File: src/rtl/pulse_rx_multi_if.sv
// Signal bundle between the foreign-domain event sources and the pulse_rx_multi
// receiver; the master side drives toggles and acks, the slave side is the receiver.
interface pulse_rx_multi_if #(
    parameter int CH    = 4,
    parameter int CNT_W = 8
);
    logic [CH-1:0]       a_tog;
    logic [CH-1:0]       b_pul;
    logic [CH-1:0]       b_pend;
    logic [CH-1:0]       b_ack;
    logic [CH-1:0]       b_ovf;
    logic [CH*CNT_W-1:0] b_cnt;
    logic                b_cnt_clr;
    logic                b_armed;

    modport master (
        output a_tog, b_ack, b_cnt_clr,
        input  b_pul, b_pend, b_ovf, b_cnt, b_armed
    );

    modport slave (
        input  a_tog, b_ack, b_cnt_clr,
        output b_pul, b_pend, b_ovf, b_cnt, b_armed
    );
endinterface

File: src/rtl/pulse_rx_multi.sv
// Multi-channel toggle-to-pulse synchroniser for the clkb domain, with post-reset
// arming, per-channel pending/overrun flags and saturating event counters.
module pulse_rx_multi #(
    parameter int CH          = 4,
    parameter int SYNC_STAGES = 2,
    parameter int CNT_W       = 8
) (
    input  logic              clkb,
    input  logic              rstnb,
    pulse_rx_multi_if.slave   bus
);

    localparam int                ARM_W    = $clog2(SYNC_STAGES + 1) + 1;
    localparam logic [ARM_W-1:0]  ARM_LAST = ARM_W'(SYNC_STAGES);

    typedef enum logic {
        UNARMED = 1'b0,
        ARMED   = 1'b1
    } arm_state_e;

    logic [SYNC_STAGES-1:0][CH-1:0] sync_q;
    logic [CH-1:0]                  prev_q;

    arm_state_e        state_q, state_d;
    logic [ARM_W-1:0]  arm_cnt_q, arm_cnt_d;
    logic [CH-1:0]     ev;

    logic [CH-1:0]              pul_q;
    logic [CH-1:0]              pend_q, pend_d;
    logic [CH-1:0]              ovf_q, ovf_d;
    logic [CH-1:0][CNT_W-1:0]   cnt_q, cnt_d;

    // NOTE: the sync flops sit in the async reset too, so a mid-run reset drops in-flight toggles.
    always_ff @(posedge clkb or negedge rstnb) begin
        if (!rstnb) begin
            sync_q <= '0;
            prev_q <= '0;
        end else begin
            sync_q <= {sync_q[SYNC_STAGES-2:0], bus.a_tog};
            prev_q <= sync_q[SYNC_STAGES-1];
        end
    end

    // Arming holds off detection until prev has caught up with a line that was high through reset.
    // NOTE: every always_comb output gets a default first so no branch can infer a latch.
    always_comb begin
        state_d   = state_q;
        arm_cnt_d = arm_cnt_q;
        ev        = '0;
        case (state_q)
            UNARMED: begin
                if (arm_cnt_q == ARM_LAST) state_d = ARMED;
                else                       arm_cnt_d = arm_cnt_q + 1'b1;
            end
            ARMED:   ev = sync_q[SYNC_STAGES-1] ^ prev_q;
            default: state_d = UNARMED;
        endcase
    end

    // Set beats clear on pend and ovf; a clear together with a pulse restarts the count at 1.
    always_comb begin
        pend_d = (pend_q & ~bus.b_ack) | pul_q;
        ovf_d  = (bus.b_cnt_clr ? '0 : ovf_q) | (pul_q & pend_q & ~bus.b_ack);
        for (int i = 0; i < CH; i++) begin
            cnt_d[i] = cnt_q[i];
            if (bus.b_cnt_clr)
                cnt_d[i] = pul_q[i] ? CNT_W'(1) : '0;
            else if (pul_q[i] && (cnt_q[i] != '1))
                cnt_d[i] = cnt_q[i] + 1'b1;
        end
    end

    always_ff @(posedge clkb or negedge rstnb) begin
        if (!rstnb) begin
            state_q   <= UNARMED;
            arm_cnt_q <= '0;
            pul_q     <= '0;
            pend_q    <= '0;
            ovf_q     <= '0;
            cnt_q     <= '0;
        end else begin
            state_q   <= state_d;
            arm_cnt_q <= arm_cnt_d;
            pul_q     <= ev;
            pend_q    <= pend_d;
            ovf_q     <= ovf_d;
            cnt_q     <= cnt_d;
        end
    end

    assign bus.b_pul   = pul_q;
    assign bus.b_pend  = pend_q;
    assign bus.b_ovf   = ovf_q;
    assign bus.b_cnt   = cnt_q;
    assign bus.b_armed = (state_q == ARMED);

endmodule

File: src/flat_wrapper.sv
// flat-port wrapper written by rule: the top's interface ports become plain ports
module pulse_rx_multi_flat 
#(
    parameter int CH          = 4,
    parameter int SYNC_STAGES = 2,
    parameter int CNT_W       = 8
)
  (clkb, rstnb, bus_a_tog, bus_b_ack, bus_b_cnt_clr, bus_b_pul, bus_b_pend, bus_b_ovf, bus_b_cnt, bus_b_armed);
  pulse_rx_multi_if #(.CH(CH), .CNT_W(CNT_W)) bus_i ();
  input  logic clkb;
  input  logic rstnb;
  input wire logic [$bits(bus_i.a_tog)-1:0] bus_a_tog;
  input wire logic [$bits(bus_i.b_ack)-1:0] bus_b_ack;
  input wire logic [$bits(bus_i.b_cnt_clr)-1:0] bus_b_cnt_clr;
  output wire logic [$bits(bus_i.b_pul)-1:0] bus_b_pul;
  output wire logic [$bits(bus_i.b_pend)-1:0] bus_b_pend;
  output wire logic [$bits(bus_i.b_ovf)-1:0] bus_b_ovf;
  output wire logic [$bits(bus_i.b_cnt)-1:0] bus_b_cnt;
  output wire logic [$bits(bus_i.b_armed)-1:0] bus_b_armed;
  assign bus_i.a_tog = bus_a_tog;
  assign bus_i.b_ack = bus_b_ack;
  assign bus_i.b_cnt_clr = bus_b_cnt_clr;
  assign bus_b_pul = bus_i.b_pul;
  assign bus_b_pend = bus_i.b_pend;
  assign bus_b_ovf = bus_i.b_ovf;
  assign bus_b_cnt = bus_i.b_cnt;
  assign bus_b_armed = bus_i.b_armed;
  pulse_rx_multi #(.CH(CH), .SYNC_STAGES(SYNC_STAGES), .CNT_W(CNT_W)) u_core (.clkb(clkb), .rstnb(rstnb), .bus(bus_i));
endmodule
File: config.mk
export PLATFORM = ihp-sg13g2
export DESIGN_NAME = pulse_rx_multi_flat
export DESIGN_NICKNAME = d
export VERILOG_FILES = /design/src/rtl/pulse_rx_multi_if.sv /design/src/rtl/pulse_rx_multi.sv /design/src/flat_wrapper.sv
export SDC_FILE = /design/constraint.sdc
export NUM_CORES = 1
export LEC_CHECK = 0
export BUFFER_PORTS_ARGS = -buffer_cell sg13g2_buf_4
export CAP_MARGIN = 20
export CORE_MARGIN = 20
export CORE_UTILIZATION = 55
export CTS_CLUSTER_SIZE = 7
export DETAILED_ROUTE_END_ITERATION = 6
export PLACE_DENSITY = 0.88
export SYNTH_ARGS = -nofsm -noshare
export SYNTH_HDL_FRONTEND = slang
export SYNTH_SLANG_ARGS = --single-unit
File: constraint.sdc
create_clock -name clkb -period 1 [get_ports clkb]
set_input_delay 0.1 -clock clkb [delete_from_list [all_inputs] [get_ports clkb]]
set_output_delay 0.1 -clock clkb [all_outputs]
set_load 0.005 [all_outputs]
File: ihp-sg13g2_excerpts/config.mk
# Some lines of ihp-sg13g2/config.mk
# The design's config.mk overrides what is set with ?=.
export DONT_USE_CELLS += \
sg13g2_lgcp_1 \
sg13g2_sighold \
sg13g2_slgcp_1 \
sg13g2_dfrbp_2
export IO_PLACER_V ?= Metal2
export IO_PLACER_H ?= Metal3
export CORE_MARGIN ?= 17.5
export PLACE_DENSITY ?= 0.65
export MIN_ROUTING_LAYER    ?= Metal2
export MAX_ROUTING_LAYER    ?= Metal5
File: ihp-sg13g2_excerpts/tech.lef
# Some lines of ihp-sg13g2/lef/sg13g2_tech.lef
LAYER Metal1
  TYPE ROUTING ;
  DIRECTION HORIZONTAL ;
  PITCH 0.42 ;
  WIDTH 0.16 ;
END Metal1
LAYER Metal2
  TYPE ROUTING ;
  DIRECTION VERTICAL ;
  PITCH 0.48 ;
  WIDTH 0.20 ;
END Metal2
LAYER Metal3
  TYPE ROUTING ;
  DIRECTION HORIZONTAL ;
  PITCH 0.42 ;
  WIDTH 0.20 ;
END Metal3
LAYER Metal4
  TYPE ROUTING ;
  DIRECTION VERTICAL ;
  PITCH 0.48 ;
  WIDTH 0.20 ;
END Metal4
LAYER Metal5
  TYPE ROUTING ;
  DIRECTION HORIZONTAL ;
  PITCH 0.42 ;
  WIDTH 0.20 ;
END Metal5
# Some lines of ihp-sg13g2/lef/sg13g2_stdcell.lef
SITE CoreSite
  CLASS CORE ;
  SIZE 0.48 BY 3.78 ;
END CoreSite
File: ihp-sg13g2_excerpts/setRC.tcl
# Some lines of ihp-sg13g2/setRC.tcl
# kohm/um and pF/um, for estimates until the routed wires are extracted.
set_layer_rc -layer Metal2 -resistance 2.53519E-03 -capacitance 1.69121E-04
set_layer_rc -layer Metal3 -resistance 1.54329E-03 -capacitance 1.82832E-04
set_layer_rc -layer Metal4 -resistance 6.31424E-04 -capacitance 1.66454E-04
set_layer_rc -layer Metal5 -resistance 6.84051E-04 -capacitance 8.57431E-05
set_wire_rc -signal -resistance 2.07259E-03 -capacitance 1.73072E-04
set_wire_rc -clock -resistance 2.48603E-03 -capacitance 1.44812E-04
File: ihp-sg13g2_excerpts/cells.lib
/* Parts of the Liberty data used for synthesis and timing (excerpt, values as in the source). It
   holds, for a selection of cell families, the type with the most instances after synthesis of the
   first run. Some cells of the worst setup path after synthesis of the first run are included.
   Delay tables are given for some arcs of that path. Of an arc's conditions, only those that set
   its delay on the path are kept. Further tables are examples, with their first few index points
   only. Everything else is left out. */
/* ihp-sg13g2/lib/sg13g2_stdcell_typ_1p20V_25C.lib */
library (sg13g2_stdcell_typ_1p20V_25C) {
  delay_model : table_lookup;
  capacitive_load_unit (1,pf);
  leakage_power_unit : "1pW";
  time_unit : "1ns";
  voltage_unit : "1V";
  input_threshold_pct_fall : 50;
  input_threshold_pct_rise : 50;
  nom_temperature : 25;
  nom_voltage : 1.2;
  output_threshold_pct_fall : 50;
  output_threshold_pct_rise : 50;
  slew_lower_threshold_pct_fall : 20;
  slew_lower_threshold_pct_rise : 20;
  slew_upper_threshold_pct_fall : 80;
  slew_upper_threshold_pct_rise : 80;
  operating_conditions (sg13g2_stdcell_typ_1p20V_25C) {
    process : 1;
    temperature : 25;
    voltage : 1.2;
  }
  power_lut_template (POWER_7x7ds1) {
    variable_1 : input_transition_time;
    variable_2 : total_output_net_capacitance;
  }
  lu_table_template (TIMING_DELAY_7x7ds1) {
    variable_1 : input_net_transition;
    variable_2 : total_output_net_capacitance;
  }
  power_lut_template (passive_POWER_7x1ds1) {
    variable_1 : input_transition_time;
  }
  cell (sg13g2_a21oi_1) {
    area : 9.072;
    cell_leakage_power : 114.477;
    pin (Y) {
      direction : "output";
      function : "!((A1*A2)+B1)";
      max_capacitance : 0.3;
      internal_power () {
        related_pin : "B1";
        rise_power (POWER_7x7ds1) {
          index_1 ("0.0186, 0.0966");
          index_2 ("0.001, 0.0234");
          values ( \
            "0.00220478, 0.00264468", \
            "0.00214634, 0.00240001" \
          );
        }
      }
    }
    pin (A1) {
      direction : "input";
      capacitance : 0.00301392;
    }
    pin (A2) {
      direction : "input";
      capacitance : 0.00304949;
    }
    pin (B1) {
      direction : "input";
      capacitance : 0.00287829;
    }
  }
  cell (sg13g2_and4_1) {
    area : 14.5152;
    pin (X) {
      direction : "output";
      function : "(A*B*C*D)";
      max_capacitance : 0.3;
      timing () {
        related_pin : "D";
        timing_sense : positive_unate;
        timing_type : combinational;
        cell_rise (TIMING_DELAY_7x7ds1) {
          index_1 ("0.0186, 0.0966, 0.174, 0.3294, 0.6408, 1.263, 2.5074");
          index_2 ("0.001, 0.0234, 0.039, 0.0648, 0.108, 0.18, 0.3");
          values ( \
            "0.139669, 0.222515, 0.268042, 0.340424, 0.460277, 0.659686, 0.992166", \
            "0.167619, 0.250848, 0.296248, 0.368772, 0.488779, 0.688332, 1.02136", \
            "0.188147, 0.272422, 0.317811, 0.390374, 0.51056, 0.710065, 1.04319", \
            "0.219707, 0.306693, 0.352879, 0.425586, 0.545731, 0.74549, 1.07782", \
            "0.266848, 0.358678, 0.406037, 0.478739, 0.599117, 0.799065, 1.13135", \
            "0.328531, 0.433812, 0.482444, 0.556144, 0.67682, 0.876498, 1.209", \
            "0.406744, 0.535035, 0.590055, 0.667628, 0.790693, 0.991839, 1.32368" \
          );
        }
      }
    }
    pin (A) {
      direction : "input";
      capacitance : 0.00236977;
    }
    pin (B) {
      direction : "input";
      capacitance : 0.00249579;
    }
    pin (C) {
      direction : "input";
      capacitance : 0.00249119;
    }
    pin (D) {
      direction : "input";
      capacitance : 0.00249915;
    }
  }
  cell (sg13g2_buf_2) {
    area : 9.072;
    pin (X) {
      direction : "output";
      function : "A";
      max_capacitance : 0.6;
      timing () {
        related_pin : "A";
        timing_sense : positive_unate;
        timing_type : combinational;
        cell_rise (TIMING_DELAY_7x7ds1) {
          index_1 ("0.0186, 0.0966, 0.174, 0.3294, 0.6408, 1.263, 2.5074");
          index_2 ("0.001, 0.0468, 0.078, 0.1296, 0.216, 0.36, 0.6");
          values ( \
            "0.0560683, 0.126202, 0.169967, 0.241918, 0.362315, 0.562233, 0.895548", \
            "0.0935084, 0.164723, 0.20844, 0.280341, 0.400506, 0.601202, 0.934418", \
            "0.117733, 0.190429, 0.234213, 0.306203, 0.42641, 0.626761, 0.960431", \
            "0.152792, 0.229717, 0.272788, 0.344359, 0.46425, 0.664215, 0.997503", \
            "0.200937, 0.287749, 0.330368, 0.401223, 0.520785, 0.719891, 1.05289", \
            "0.26609, 0.368462, 0.411913, 0.48229, 0.601108, 0.800279, 1.13212", \
            "0.354724, 0.48041, 0.528316, 0.600564, 0.719995, 0.917843, 1.24889" \
          );
        }
      }
    }
    pin (A) {
      direction : "input";
      capacitance : 0.00261926;
    }
  }
  cell (sg13g2_dfrbpq_1) {
    area : 48.9888;
    cell_leakage_power : 510.516;
    pin (Q) {
      direction : "output";
      function : "IQ";
      max_capacitance : 0.3;
    }
    pin (CLK) {
      direction : "input";
      capacitance : 0.00276968;
      internal_power () {
        rise_power (passive_POWER_7x1ds1) {
          index_1 ("0.0186, 0.0966");
          values ( \
            "0.0110468, 0.0106605" \
          );
        }
      }
    }
    pin (D) {
      direction : "input";
      capacitance : 0.00141962;
    }
    pin (RESET_B) {
      direction : "input";
      capacitance : 0.00508666;
    }
    ff (IQ,IQN) {
      clear : "RESET_B'";
      clocked_on : "CLK";
      next_state : "D";
    }
  }
  cell (sg13g2_inv_1) {
    area : 5.4432;
    cell_leakage_power : 63.0032;
    pin (Y) {
      direction : "output";
      function : "!(A)";
      max_capacitance : 0.3;
    }
    pin (A) {
      direction : "input";
      capacitance : 0.00286745;
    }
  }
  cell (sg13g2_mux2_1) {
    area : 18.144;
    pin (X) {
      direction : "output";
      function : "(!S*A0)+(S*A1)";
      max_capacitance : 0.3;
      timing () {
        related_pin : "S";
        timing_sense : negative_unate;
        timing_type : combinational;
        when : "(A0 * !A1)";
        cell_fall (TIMING_DELAY_7x7ds1) {
          index_1 ("0.0186, 0.0966, 0.174, 0.3294, 0.6408, 1.263, 2.5074");
          index_2 ("0.001, 0.0234, 0.039, 0.0648, 0.108, 0.18, 0.3");
          values ( \
            "0.138607, 0.204684, 0.240811, 0.299048, 0.395457, 0.555442, 0.821987", \
            "0.171992, 0.237997, 0.274246, 0.332492, 0.428918, 0.58914, 0.855724", \
            "0.193266, 0.259153, 0.295551, 0.353757, 0.450214, 0.610351, 0.876965", \
            "0.223782, 0.289763, 0.326061, 0.384371, 0.480781, 0.640974, 0.90745", \
            "0.268417, 0.334422, 0.370815, 0.429111, 0.525507, 0.685743, 0.952196", \
            "0.330238, 0.396961, 0.433315, 0.491585, 0.588106, 0.748273, 1.01484", \
            "0.412935, 0.481315, 0.517845, 0.576458, 0.672935, 0.833431, 1.0999" \
          );
        }
      }
    }
    pin (A0) {
      direction : "input";
      capacitance : 0.00278055;
    }
    pin (A1) {
      direction : "input";
      capacitance : 0.00288461;
    }
    pin (S) {
      direction : "input";
      capacitance : 0.00505031;
    }
  }
  cell (sg13g2_nand2_1) {
    area : 7.2576;
    cell_leakage_power : 81.2456;
    pin (Y) {
      direction : "output";
      function : "!(A*B)";
      max_capacitance : 0.3;
    }
    pin (A) {
      direction : "input";
      capacitance : 0.00288593;
    }
    pin (B) {
      direction : "input";
      capacitance : 0.00297812;
    }
  }
  cell (sg13g2_o21ai_1) {
    area : 9.072;
    cell_leakage_power : 126.64;
    pin (Y) {
      direction : "output";
      function : "!((A1+A2)*B1)";
      max_capacitance : 0.3;
    }
    pin (A1) {
      direction : "input";
      capacitance : 0.00337155;
    }
    pin (A2) {
      direction : "input";
      capacitance : 0.0033406;
    }
    pin (B1) {
      direction : "input";
      capacitance : 0.00320963;
    }
  }
}
-- Use of the excerpt's cells after synthesis of the first run
- cells by type (cell ; number ; area (um^2)):
    dfrbpq_1 ; 60 ; 2939.3
    a21oi_1 ; 31 ; 281.2
    nand2_1 ; 18 ; 130.6
    inv_1 ; 15 ; 81.6
    o21ai_1 ; 13 ; 117.9
    and4_1 ; 8 ; 116.1
    mux2_1 ; 5 ; 90.7
    buf_2 ; 3 ; 27.2
    other types (17) ; 99 ; 1023.3
    total ; 252 ; 4808.2

-- Cell delays on the worst setup path before layout of the first run
No wires, ideal clock.
- kind: register to register
- launch clock arrival: 0.0000 ns
- arc by arc (cell ; arc ; edges ; input transition (ns) ; load (pF) ; cell delay (ns)):
    dfrbpq_1 ; CLK->Q ; rise->rise ; 0.0000 ; 0.0217 ; 0.2075
    and4_1 ; D->X ; rise->rise ; 0.0966 ; 0.0027 ; 0.1738
    buf_2 ; A->X ; rise->rise ; 0.0381 ; 0.0204 ; 0.0952
    and4_1 ; D->X ; rise->rise ; 0.0532 ; 0.0078 ; 0.1773
    mux2_1 ; S->X ; rise->fall ; 0.0584 ; 0.0014 ; 0.1569
- data arrival time: 0.8107 ns
- required time: 0.8781 ns
- slack: 0.0674 ns

==> results of run 1 <==
[timing repair]
action	CTS	global route
setup buffers	0	0
hold buffers	8	0
hold endpoints to repair	11	0
[per-stage QoR]
step	setup slack [ps]	power, mW	cells
floorplan	67.4	3.57	252
global placement	138	3.81	323
detailed placement	83.2	3.83	323
CTS	69.7	5.72	352
global route	7.72	5.87	352
finish	42.7	5.68	352
[sequential cells by signal, indices dropped and copies added, names as in the netlist]
signal,cells
u_core.bus.b_cnt,32
u_core.sync_q,8
u_core.bus.b_ovf,4
u_core.bus.b_pend,4
u_core.bus.b_pul,4
u_core.prev_q,4
u_core.arm_cnt_q,3
u_core.bus.b_armed,1
[cells in the mapped netlist, drive strengths merged]
master  count  area share (%)
or3         1            0.26
a221oi      3            0.91
nand3      12             2.3
nand2      18             2.7
and4        8             2.4
a21oi      31             5.8
dfrbpq     60              61
buf        12             2.9
nor2b       8             1.5
inv        15             1.7
nor4        1            0.23
xnor2       6             1.8
nand3b      1            0.26
a21o        1            0.26
or2         2            0.38
nand2b      6             1.1
nor2       10             1.5
and3        9             2.4
o21ai      13             2.5
mux2        5             1.9
nand4       9             2.0
nor3       11             2.1
and2       10             1.9
[final cells by class]
class                           count  area share [%]
Sequential cell                    60            47.1
Multi-Input combinational cell    165            26.4
Timing Repair Buffer               91            18.6
Clock buffer                       17            6.28
Inverter                           15            1.31
Clock inverter                      4           0.349
[power by group through the flow]
stage / clock network [mW] / logic [mW] / registers, mW
floorplan: 0 / 0.112 / 3.46
global placement: 0 / 0.350 / 3.46
detailed placement: 0 / 0.364 / 3.46
CTS: 1.90 / 0.386 / 3.44
global route: 2.00 / 0.417 / 3.45
finish: 1.86 / 0.379 / 3.44
[cell families after synthesis]
kind of cell | share of synthesized area [%]
DFF | 61.1
AOI/OAI and AO/OA | 9.47
muxes | 1.89
buffers and inverters | 4.64
and+or+nand+nor | 21.1
xor gates and xnor gates | 1.81
[worst max-delay path, cell delays in order, from the launching register on]
cell and delay [ps]:
dfrbpq_1 230, and3_1 220, a21oi_1 170, a221oi_1 190
[routing by layer]
metal / global-route usage (%) / part of all wire, % / up-vias
Metal5: 0 / 0 / -
Metal3: 9.98 / 43 / 31
Metal1: - / - / 1132
Metal4: 0.216 / 1.8 / 0
Metal2: 18.1 / 55 / 922
[worst max path at each step]
stage,startpoint,endpoint,slack [ps]
final,u_core.bus.b_cnt[10]$_DFFE_PN0P_,u_core.bus.b_cnt[11]$_DFFE_PN0P_,40
after global routing,u_core.bus.b_cnt[10]$_DFFE_PN0P_,u_core.bus.b_cnt[11]$_DFFE_PN0P_,8
after CTS,u_core.bus.b_cnt[10]$_DFFE_PN0P_,u_core.bus.b_cnt[11]$_DFFE_PN0P_,70
after detailed placement,u_core.bus.b_cnt[10]$_DFFE_PN0P_,u_core.bus.b_cnt[11]$_DFFE_PN0P_,80
after global placement,u_core.bus.b_cnt[24]$_DFFE_PN0P_,u_core.bus.b_cnt[29]$_DFFE_PN0P_,140
after floorplan,u_core.bus.b_pul[3]$_DFF_PN0_,u_core.bus.b_cnt[30]$_DFFE_PN0P_,70
==> qor.txt, run 1 <==
status: finished with violations
violated checks: max-fanout violations
syn_nets: 263
Hold Slack: 18.7 ps
Area after DPL: 5700 µm²
sequential area share after synthesis: 61.1%
number of I/O pins: 56
switching share of power: 15.6%
Reg2Reg Depth: 3
Leak: 187 nW
Slew HR: 91.1%
Core Area: 8450 µm²
Final Cell Area: 6240 µm²
Finished Core Util: 73.9%
most common cell after layout, fill and taps aside: dfrbpq_1
gr usage total: 6.81%
clk buf depth: 2
clock share of power: 32.8%
antenna viol nets, final: 0
Peak Freq: 1040 MHz
peak supply drop: 8460 µV
H-tree levels: 4
crit path DAT: 1130 ps
Hold Crit Class: input port to flop
Avg Cell Area, Syn: 19.1 µm²
Final Setup Violations: 0
CP endpoint kind: flop
clock slew at reported path FFs: 30 ps
via count: 2,085
register area: 2940 µm²
R2R Setup Slk: 40 ps
fin crit share: 95.7%
Post-Syn Area: 4810 µm²
nature of the critical path startpoint: flop
final setup skew: 2.94 ps
area of the multi-input gates: 1650 µm²
number of global-route vias before repair: 2,119
DRC Markers: 0
die width: 134 µm
gpl congestion: 0.501
final hold vios: 0
Data required, critical path: 1180 ps
RSZ-0062 raised after global routing: false
CTS tree: built
PD cells: 909 nW/µm²
Fin Setup TNS: 0 ps
Routed WL: 8360 µm
Final Critical Period: 957 ps
Worst Path Max Fanout: 7
CTS sink count: 60
initial antenna violation count: 0
PortBufs: 55
first-pass GRT wire length: 13,200 µm
Max-cap violations: 0
CP Class: flop to flop
drt pass-1 iters: 4
chip height: 134 µm
total gr overflow: 0
FF+latch count, synth: 60
Fill cells: 369
CTS buffer count: 17
Hold EP: u_core.bus.b_cnt[10]$_DFFE_PN0P_
DIE AREA: 17,800 µm²
Metal4 Wirelength: 149 µm
Post-Synthesis Cells: 252
diode count: 0
count of cell types in the netlist: 25
Rows: 24
DR WL/cell: 23.7 µm
Skew-Pair Late Insertion Delay: 320 ps
clock root cell: buf_4
initial core utilization: 56.9%
post-detail-place hpwl: 6370 µm
P&R area growth vs syn: 29.8%
power share of the combinational group: 6.7%
Hold Path Depth: 3
Iter 0 DRT Violations: 134
most frequent cells in the layout: 60 x dfrbpq_1, 57 x buf_4, 31 x a21oi_1
Tap Count: 0
DRT Metal2 WL: 4590 µm
worst hold start: bus_b_cnt_clr
P_int: 4.79 mW
Metal3 wire len: 3620 µm
post-layout net count: 361
Sw Pwr: 0.883 mW
largest net degree at the start of global routing: 17
r2r endpoint: u_core.bus.b_cnt[11]$_DFFE_PN0P_
Resize count post-CTS: 0
sequential share of power: 60.6%
max-fanout violation count: 1
reg2reg start: u_core.bus.b_cnt[10]$_DFFE_PN0P_
Yosys warnings: 1
layout cell share with drive strength beyond 1: 22.2%
Final Slew Violations: 0
worst slew pin tran: 222 ps
vias per inst: 5.92
No activity file was read; power rests on OpenSTA's default activity.
==> run 2, diff against run 1 <==
Clock period 1 ns to 0.95 ns, I/O delays scaled along.
==> run 2 against run 1 <==
Via count up 4.5%. Critical endpoint is now u_core.bus.b_cnt[22]$_DFFE_PN0P_. Total power up 5.8%. Sequential share of layout area down 0.75 points. Clock skew up 1.3 ps. Global-route usage up 0.64 points. Sequential power up 5%. Largest cell class unchanged. The flow still finishes with violations (max-fanout violations). Fmax up 5.2%. Final cell count up 3.1%. Core utilization up 1.2 points. Clock power up 5%.
==> qor.txt, run 2 (synthesized netlist as in run 1, its figures left out) <==
status: finished with violations (unchanged)
violated checks: max-fanout violations (unchanged)
gr usage total: 7.45% (was 6.81%)
Data required, critical path: 1160 ps (was 1180 ps)
worst slew pin tran: 217 ps (was 222 ps)
Sw Pwr: 0.947 mW (was 0.883 mW)
final setup skew: 4.25 ps (was 2.94 ps)
vias per inst: 6.00 (was 5.92)
post-detail-place hpwl: 6820 µm (was 6370 µm)
post-CTS setup buffer count: 0 (unchanged)
most frequent cells in the layout: 59 x dfrbpq_1, 57 x buf_4, 30 x a21oi_1 (was 60 x dfrbpq_1, 57 x buf_4, 31 x a21oi_1)
gpl congestion: 0.490 (was 0.501)
Max-cap violations: 0 (unchanged)
Final Critical Period: 910 ps (was 957 ps)
fin crit share: 95.8% (was 95.7%)
Final Slew Violations: 0 (unchanged)
Critical Path Max Stage Delay: 240 ps (was 230 ps)
drt pass-1 iters: 4 (unchanged)
Worst Path Max Fanout: 7 (unchanged)
die width: 134 µm (unchanged)
clock root cell: buf_4 (unchanged)
Skew-Pair Late Insertion Delay: 330 ps (was 320 ps)
CP Class: flop to flop (unchanged)
max-fanout violation count: 1 (unchanged)
max FFs per register: 32 (unchanged)
CP max-delay cell: and4_2 (was dfrbpq_1)
clock share of power: 32.7% (was 32.8%)
Leak: 185 nW (was 187 nW)
CP endpoint kind: flop (unchanged)
DRC Markers: 0 (unchanged)
cells along the critical path: and4_2 > nand4_1 > mux2_1 (was and3_1 > a21oi_1 > a221oi_1)
register area: 2940 µm² (about the same)
most common cell after layout, fill and taps aside: dfrbpq_1 (unchanged)
crit path DAT: 1120 ps (was 1130 ps)
nature of the critical path startpoint: flop (unchanged)
Fin Setup TNS: 0 ps (unchanged)
Hold Crit Class: input port to asynchronous set/reset pin (was input port to flop)
area of the multi-input gates: 1650 µm² (about the same)
Final Setup Violations: 0 (unchanged)
H-tree levels: 4 (unchanged)
initial core utilization: 56.9% (unchanged)
switching share of power: 15.8% (was 15.6%)
via count: 2,178 (was 2,085)
Final Cell Area: 6350 µm² (was 6240 µm²)
Area after DPL: 5780 µm² (was 5700 µm²)
first-pass GRT wire length: 14,400 µm (was 13,200 µm)
Slew HR: 91.4% (was 91.1%)
diode count: 0 (unchanged)
Iter 0 DRT Violations: 177 (was 134)
P&R area growth vs syn: 32.0% (was 29.8%)
peak supply drop: 6050 µV (was 8460 µV)
Hold Slack: 65.2 ps (was 18.7 ps)
CTS buffer count: 17 (unchanged)
PD cells: 946 nW/µm² (was 909 nW/µm²)
CTS tree: built (unchanged)
P_int: 5.06 mW (was 4.79 mW)
Rows: 24 (unchanged)
DIE AREA: 17,800 µm² (unchanged)
PortBufs: 55 (unchanged)
RSZ-0062 raised after global routing: false (unchanged)
DR WL/cell: 24.9 µm (was 23.7 µm)
largest net degree at the start of global routing: 17 (unchanged)
Routed WL: 9020 µm (was 8360 µm)
post-layout net count: 372 (was 361)
Tap Count: 0 (unchanged)
chip height: 134 µm (unchanged)
Core Area: 8450 µm² (unchanged)
number of global-route vias before repair: 2,226 (was 2,119)
clk buf depth: 2 (unchanged)
Fill cells: 357 (was 369)
CP top delay family: simple AND/OR/NAND/NOR gates (was compound AO/OA/AOI/OAI gates)
sequential share of power: 60.2% (was 60.6%)
Peak Freq: 1100 MHz (was 1040 MHz)
WP buf/inv: 0 (unchanged)
clock slew at reported path FFs: 30 ps (about the same)
total gr overflow: 0 (unchanged)
number of I/O pins: 56 (unchanged)
power share of the combinational group: 7.1% (was 6.7%)
antenna viol nets, final: 0 (unchanged)
CTS sink count: 60 (unchanged)
final hold vios: 0 (unchanged)
initial antenna violation count: 0 (unchanged)
layout cell share with drive strength beyond 1: 23.4% (was 22.2%)
run 2: final timing paths:
path	from	cells past startpoint	slack, ps	endpoint
worst max-delay path	u_core.bus.b_cnt[18]$_DFFE_PN0P_	3	40	u_core.bus.b_cnt[22]$_DFFE_PN0P_
worst min-delay path	rstnb	2	70	u_core.bus.b_cnt[7]$_DFFE_PN0P_
worst max register to register	u_core.bus.b_cnt[18]$_DFFE_PN0P_	3	40	u_core.bus.b_cnt[22]$_DFFE_PN0P_
worst min register to register	u_core.sync_q[1]$_DFF_PN0_	0	190	u_core.sync_q[5]$_DFF_PN0_
max in group asynchronous	rstnb	3	660	u_core.bus.b_cnt[13]$_DFFE_PN0P_
min in group clkb	u_core.sync_q[1]$_DFF_PN0_	0	190	u_core.sync_q[5]$_DFF_PN0_
run 2: worst register-to-register path, delay by kind of cell (launching register included):
| family | cells | stage delay (ps) |
|---|---|---|
| AND/OR/NAND/NOR | 2 | 420 |
| flip-flops | 1 | 180 |
| multiplexers | 1 | 180 |
run 2: layout make-up:
type | instances | share of cell area [%]
Inverter | 15 | 1.29
Timing Repair Buffer | 102 | 19.8
Multi-Input combinational cell | 165 | 26.0
Clock buffer | 17 | 6.17
Clock inverter | 4 | 0.343
Sequential cell | 60 | 46.3
run 2: stage by stage:
| stage | std cells | power, mW | setup slack (ps) | utilization [%] |
|---|---|---|---|---|
| after floorplan | 252 | 3.76 | 17.4 | - |
| after global placement | 334 | 4.02 | 91.1 | 68.4 |
| after detailed placement | 334 | 4.04 | 23.6 | 68.4 |
| after CTS | 364 | 6.04 | 7.64 | 75.0 |
| after global routing | 363 | 6.18 | 2.30 | 75.2 |
| final | 363 | 6.01 | 39.8 | 75.2 |
run 2: power by group through the flow:
stage | clock network [mW] | registers, mW | logic (mW)
after floorplan | 0 | 3.64 | 0.118
after global placement | 0 | 3.63 | 0.391
after detailed placement | 0 | 3.64 | 0.406
after CTS | 2.00 | 3.61 | 0.432
after global routing | 2.09 | 3.62 | 0.472
final | 1.96 | 3.61 | 0.429
run 2: timing repair:
action,CTS,global route
hold endpoints to repair,15,0
hold buffers,9,0
endpoints found under the setup margin,0,10
gates resized for setup,0,7
run 2: layer usage:
layer / routed length (µm) / share of wire, % / GRT usage [%]
Metal4: 224 / 2.5 / 0.243
Metal5: 0 / 0 / 0
Metal3: 3650 / 40 / 10.4
Metal2: 5140 / 57 / 20.6
==> run 3, diff against run 2 <==
--- a/config.mk
+++ b/config.mk
@@ -10,6 +10,6 @@
 export CORE_MARGIN = 20
-export CORE_UTILIZATION = 55
+export CORE_UTILIZATION = 49
 export CTS_CLUSTER_SIZE = 7
 export DETAILED_ROUTE_END_ITERATION = 6
-export PLACE_DENSITY = 0.88
+export PLACE_DENSITY = 0.83
 export SYNTH_ARGS = -nofsm -noshare
==> constraint.sdc (replaced) <==
create_clock -name clkb -period 0.8 [get_ports clkb]
set_input_delay 0.08 -clock clkb [delete_from_list [all_inputs] [get_ports clkb]]
set_output_delay 0.08 -clock clkb [all_outputs]
set_load 0.1 [all_outputs]
==> run 3 against run 2 <==
The run ends with max-fanout violations, negative setup slack unresolved. Hold slack improved by 130 ps. Final area grew 34%. First-iteration DRC count rose by 110%. Register-to-register slack worse by 140 ps. Die area is 8.5% higher. Global-route usage up 0.63 points. Clock power grew 33%. Fmax rose by 0.87%. Core utilization grew 16 points. Non-clock buffer count increased by 67. Via count is 38% higher. Combinational power rose to 3.8 times the previous value. Critical path type unchanged. Critical endpoint is now u_core.bus.b_cnt[3]$_DFFE_PN0P_. Largest cell class is now non-clock buffers. Largest power group unchanged.
==> qor.txt, run 3 (synthesized netlist as in run 1, its figures left out) <==
Worst Path Max Fanout: 5 (was 7)
CP endpoint kind: flop (unchanged)
area of the multi-input gates: 1720 µm² (was 1650 µm²)
antenna viol nets, final: 0 (unchanged)
DRC Markers: 0 (unchanged)
total gr overflow: 0 (unchanged)
via count: 3,008 (was 2,178)
DIE AREA: 19,300 µm² (was 17,800 µm²)
P_int: 6.63 mW (was 5.06 mW)
Hold Path Depth: 0
diode count: 0 (unchanged)
Tap Count: 0 (unchanged)
max-fanout violation count: 1 (unchanged)
clock root cell: buf_4 (unchanged)
CTS buffer count: 17 (unchanged)
switching share of power: 22.9% (was 15.8%)
H-tree levels: 4 (unchanged)
clock slew at reported path FFs: 30 ps (about the same)
most common cell after layout, fill and taps aside: buf_1 (was dfrbpq_1)
RSZ-0062 raised after global routing: true (was false)
post-layout net count: 439 (was 372)
initial core utilization: 51.5% (was 56.9%)
Peak Freq: 1110 MHz (was 1100 MHz)
initial antenna violation count: 0 (unchanged)
clock share of power: 30.3% (was 32.7%)
Skew-Pair Late Insertion Delay: 330 ps (about the same)
gr usage total: 8.08% (was 7.45%)
Data required, critical path: 1000 ps (was 1160 ps)
CTS tree: built (unchanged)
number of global-route vias before repair: 2,411 (was 2,226)
drt pass-1 iters: 4 (unchanged)
worst slew pin tran: 227 ps (was 217 ps)
post-route setup slack: -102 ps (was 39.8 ps)
vias per inst: 6.88 (was 6.00)
most frequent cells in the layout: 65 x buf_1, 64 x buf_8, 37 x dfrbpq_2 (was 59 x dfrbpq_1, 57 x buf_4, 30 x a21oi_1)
post-detail-place hpwl: 6750 µm (was 6820 µm)
die width: 139 µm (was 134 µm)
peak supply drop: 7480 µV (was 6050 µV)
Hold Crit Class: flop to flop (was input port to asynchronous set/reset pin)
pre-CTS setup slack: -26.1 ps (was 23.6 ps)
CTS sink count: 60 (unchanged)
Fill cells: 184 (was 357)
layout cell share with drive strength beyond 1: 38.9% (was 23.4%)
Final Critical Period: 902 ps (was 910 ps)
sequential share of power: 50.5% (was 60.2%)
Final Slew Violations: 0 (unchanged)
Core Area: 9340 µm² (was 8450 µm²)
max FFs per register: 32 (unchanged)
Power Total: 8.60 mW (was 6.01 mW)
reg2reg start: u_core.bus.b_pul[0]$_DFF_PN0_ (was u_core.bus.b_cnt[18]$_DFFE_PN0P_)
PortBufs: 55 (unchanged)
PD cells: 1010 nW/µm² (was 946 nW/µm²)
final setup skew: 5.96 ps (was 4.25 ps)
chip height: 139 µm (was 134 µm)
Slew HR: 90.9% (was 91.4%)
R2R Setup Slk: -100 ps (was 40 ps)
Rows: 25 (was 24)
Routed WL: 15,700 µm (was 9020 µm)
violated checks: max-fanout violations, negative setup slack (was max-fanout violations)
status: finished with violations (unchanged)
number of I/O pins: 56 (unchanged)
gpl congestion: 0.490 (about the same)
Hold EP: u_core.sync_q[6]$_DFF_PN0_
crit path DAT: 1100 ps (was 1120 ps)
CP Class: flop to flop (unchanged)
Sw Pwr: 1.97 mW (was 0.947 mW)
Iter 0 DRT Violations: 369 (was 177)
power share of the combinational group: 19.2% (was 7.1%)
clk buf depth: 2 (unchanged)
nature of the critical path startpoint: flop (unchanged)
fin crit share: 113% (was 95.8%)
final hold vios: 0 (unchanged)
worst hold start: u_core.sync_q[2]$_DFF_PN0_
first-pass GRT wire length: 17,300 µm (was 14,400 µm)
r2r endpoint: u_core.bus.b_cnt[3]$_DFFE_PN0P_ (was u_core.bus.b_cnt[22]$_DFFE_PN0P_)
Max-cap violations: 0 (unchanged)
largest net degree at the start of global routing: 17 (unchanged)
Reg2Reg Depth: 4 (was 3)
DR WL/cell: 35.9 µm (was 24.9 µm)
Leak: 186 nW (was 185 nW)
P&R area growth vs syn: 77.2% (was 32.0%)
Final Setup Violations: 32 (was 0)
register area: 3010 µm² (was 2940 µm²)
Fin Setup TNS: -1640 ps (was 0 ps)
==> run 3: final cells by class <==
type	count	share of cell area, %
flip-flops and latches	60	35.3
clock buffers	24	5.20
repair buffers	169	38.1
inverters	15	0.958
clock inverters	4	0.256
multi-input cells	165	20.2
==> run 3: worst max-delay path by stage <==
| stage | from | to | slack (ps) |
|---|---|---|---|
| floorplan | u_core.bus.b_cnt[25]$_DFFE_PN0P_ | u_core.bus.b_cnt[30]$_DFFE_PN0P_ | -280 |
| global placement | u_core.bus.b_cnt[25]$_DFFE_PN0P_ | u_core.bus.b_cnt[29]$_DFFE_PN0P_ | 6 |
| detailed placement | u_core.bus.b_cnt[25]$_DFFE_PN0P_ | u_core.bus.b_cnt[29]$_DFFE_PN0P_ | -30 |
| CTS | u_core.bus.b_pul[3]$_DFF_PN0_ | bus_b_pul[3] | -40 |
| global route | u_core.bus.b_cnt[18]$_DFFE_PN0P_ | u_core.bus.b_cnt[21]$_DFFE_PN0P_ | -150 |
| finish | u_core.bus.b_pul[0]$_DFF_PN0_ | u_core.bus.b_cnt[3]$_DFFE_PN0P_ | -100 |
==> run 3: layer usage <==
| layer | wire length, µm | global-route usage, % | share of wire [%] | vias to the layer above |
|---|---|---|---|---|
| Metal5 | 16 | 0 | 0.10 | - |
| Metal4 | 1490 | 0.433 | 9.5 | 5 |
| Metal3 | 5720 | 10.9 | 36 | 229 |
| Metal2 | 8470 | 22.5 | 54 | 1475 |
| Metal1 | - | - | - | 1299 |
==> run 3: power groups by stage <==
| stage | combinational (mW) | sequential [mW] | clock (mW) |
|---|---|---|---|
| final | 1.65 | 4.34 | 2.61 |
| after global routing | 1.70 | 4.35 | 2.73 |
| after CTS | 1.42 | 4.31 | 2.50 |
| after detailed placement | 1.01 | 4.34 | 0 |
| after global placement | 1.00 | 4.33 | 0 |
| after floorplan | 0.150 | 4.84 | 0 |
==> run 3: repair_timing <==
action                                  CTS  global route
setup buffers                            11            48
pin swaps                                 7            19
endpoints found under the hold margin    17             0
endpoints found under the setup margin   38            67
hold buffers                             10             0
resized for setup                       111            48
==> run 3: critical path, stage by stage (launching register included) <==
cell,delay [ps]
dfrbpq_2,230
buf_1,100
nand4_1,200
nor3_1,170
nor3_1,80
==> run 3: stage by stage <==
stage | instances | util (%) | area, µm² | hold WS (ps)
2_1_floorplan | 252 | - | 4950 | 112
5_1_grt | 437 | 91.2 | 8520 | 185
6_report | 437 | 91.2 | 8520 | 196
4_1_cts | 391 | 82.5 | 7710 | 195
3_3_place_gp | 342 | 64.0 | 5980 | 172
3_5_place_dp | 342 | 64.0 | 5980 | 172
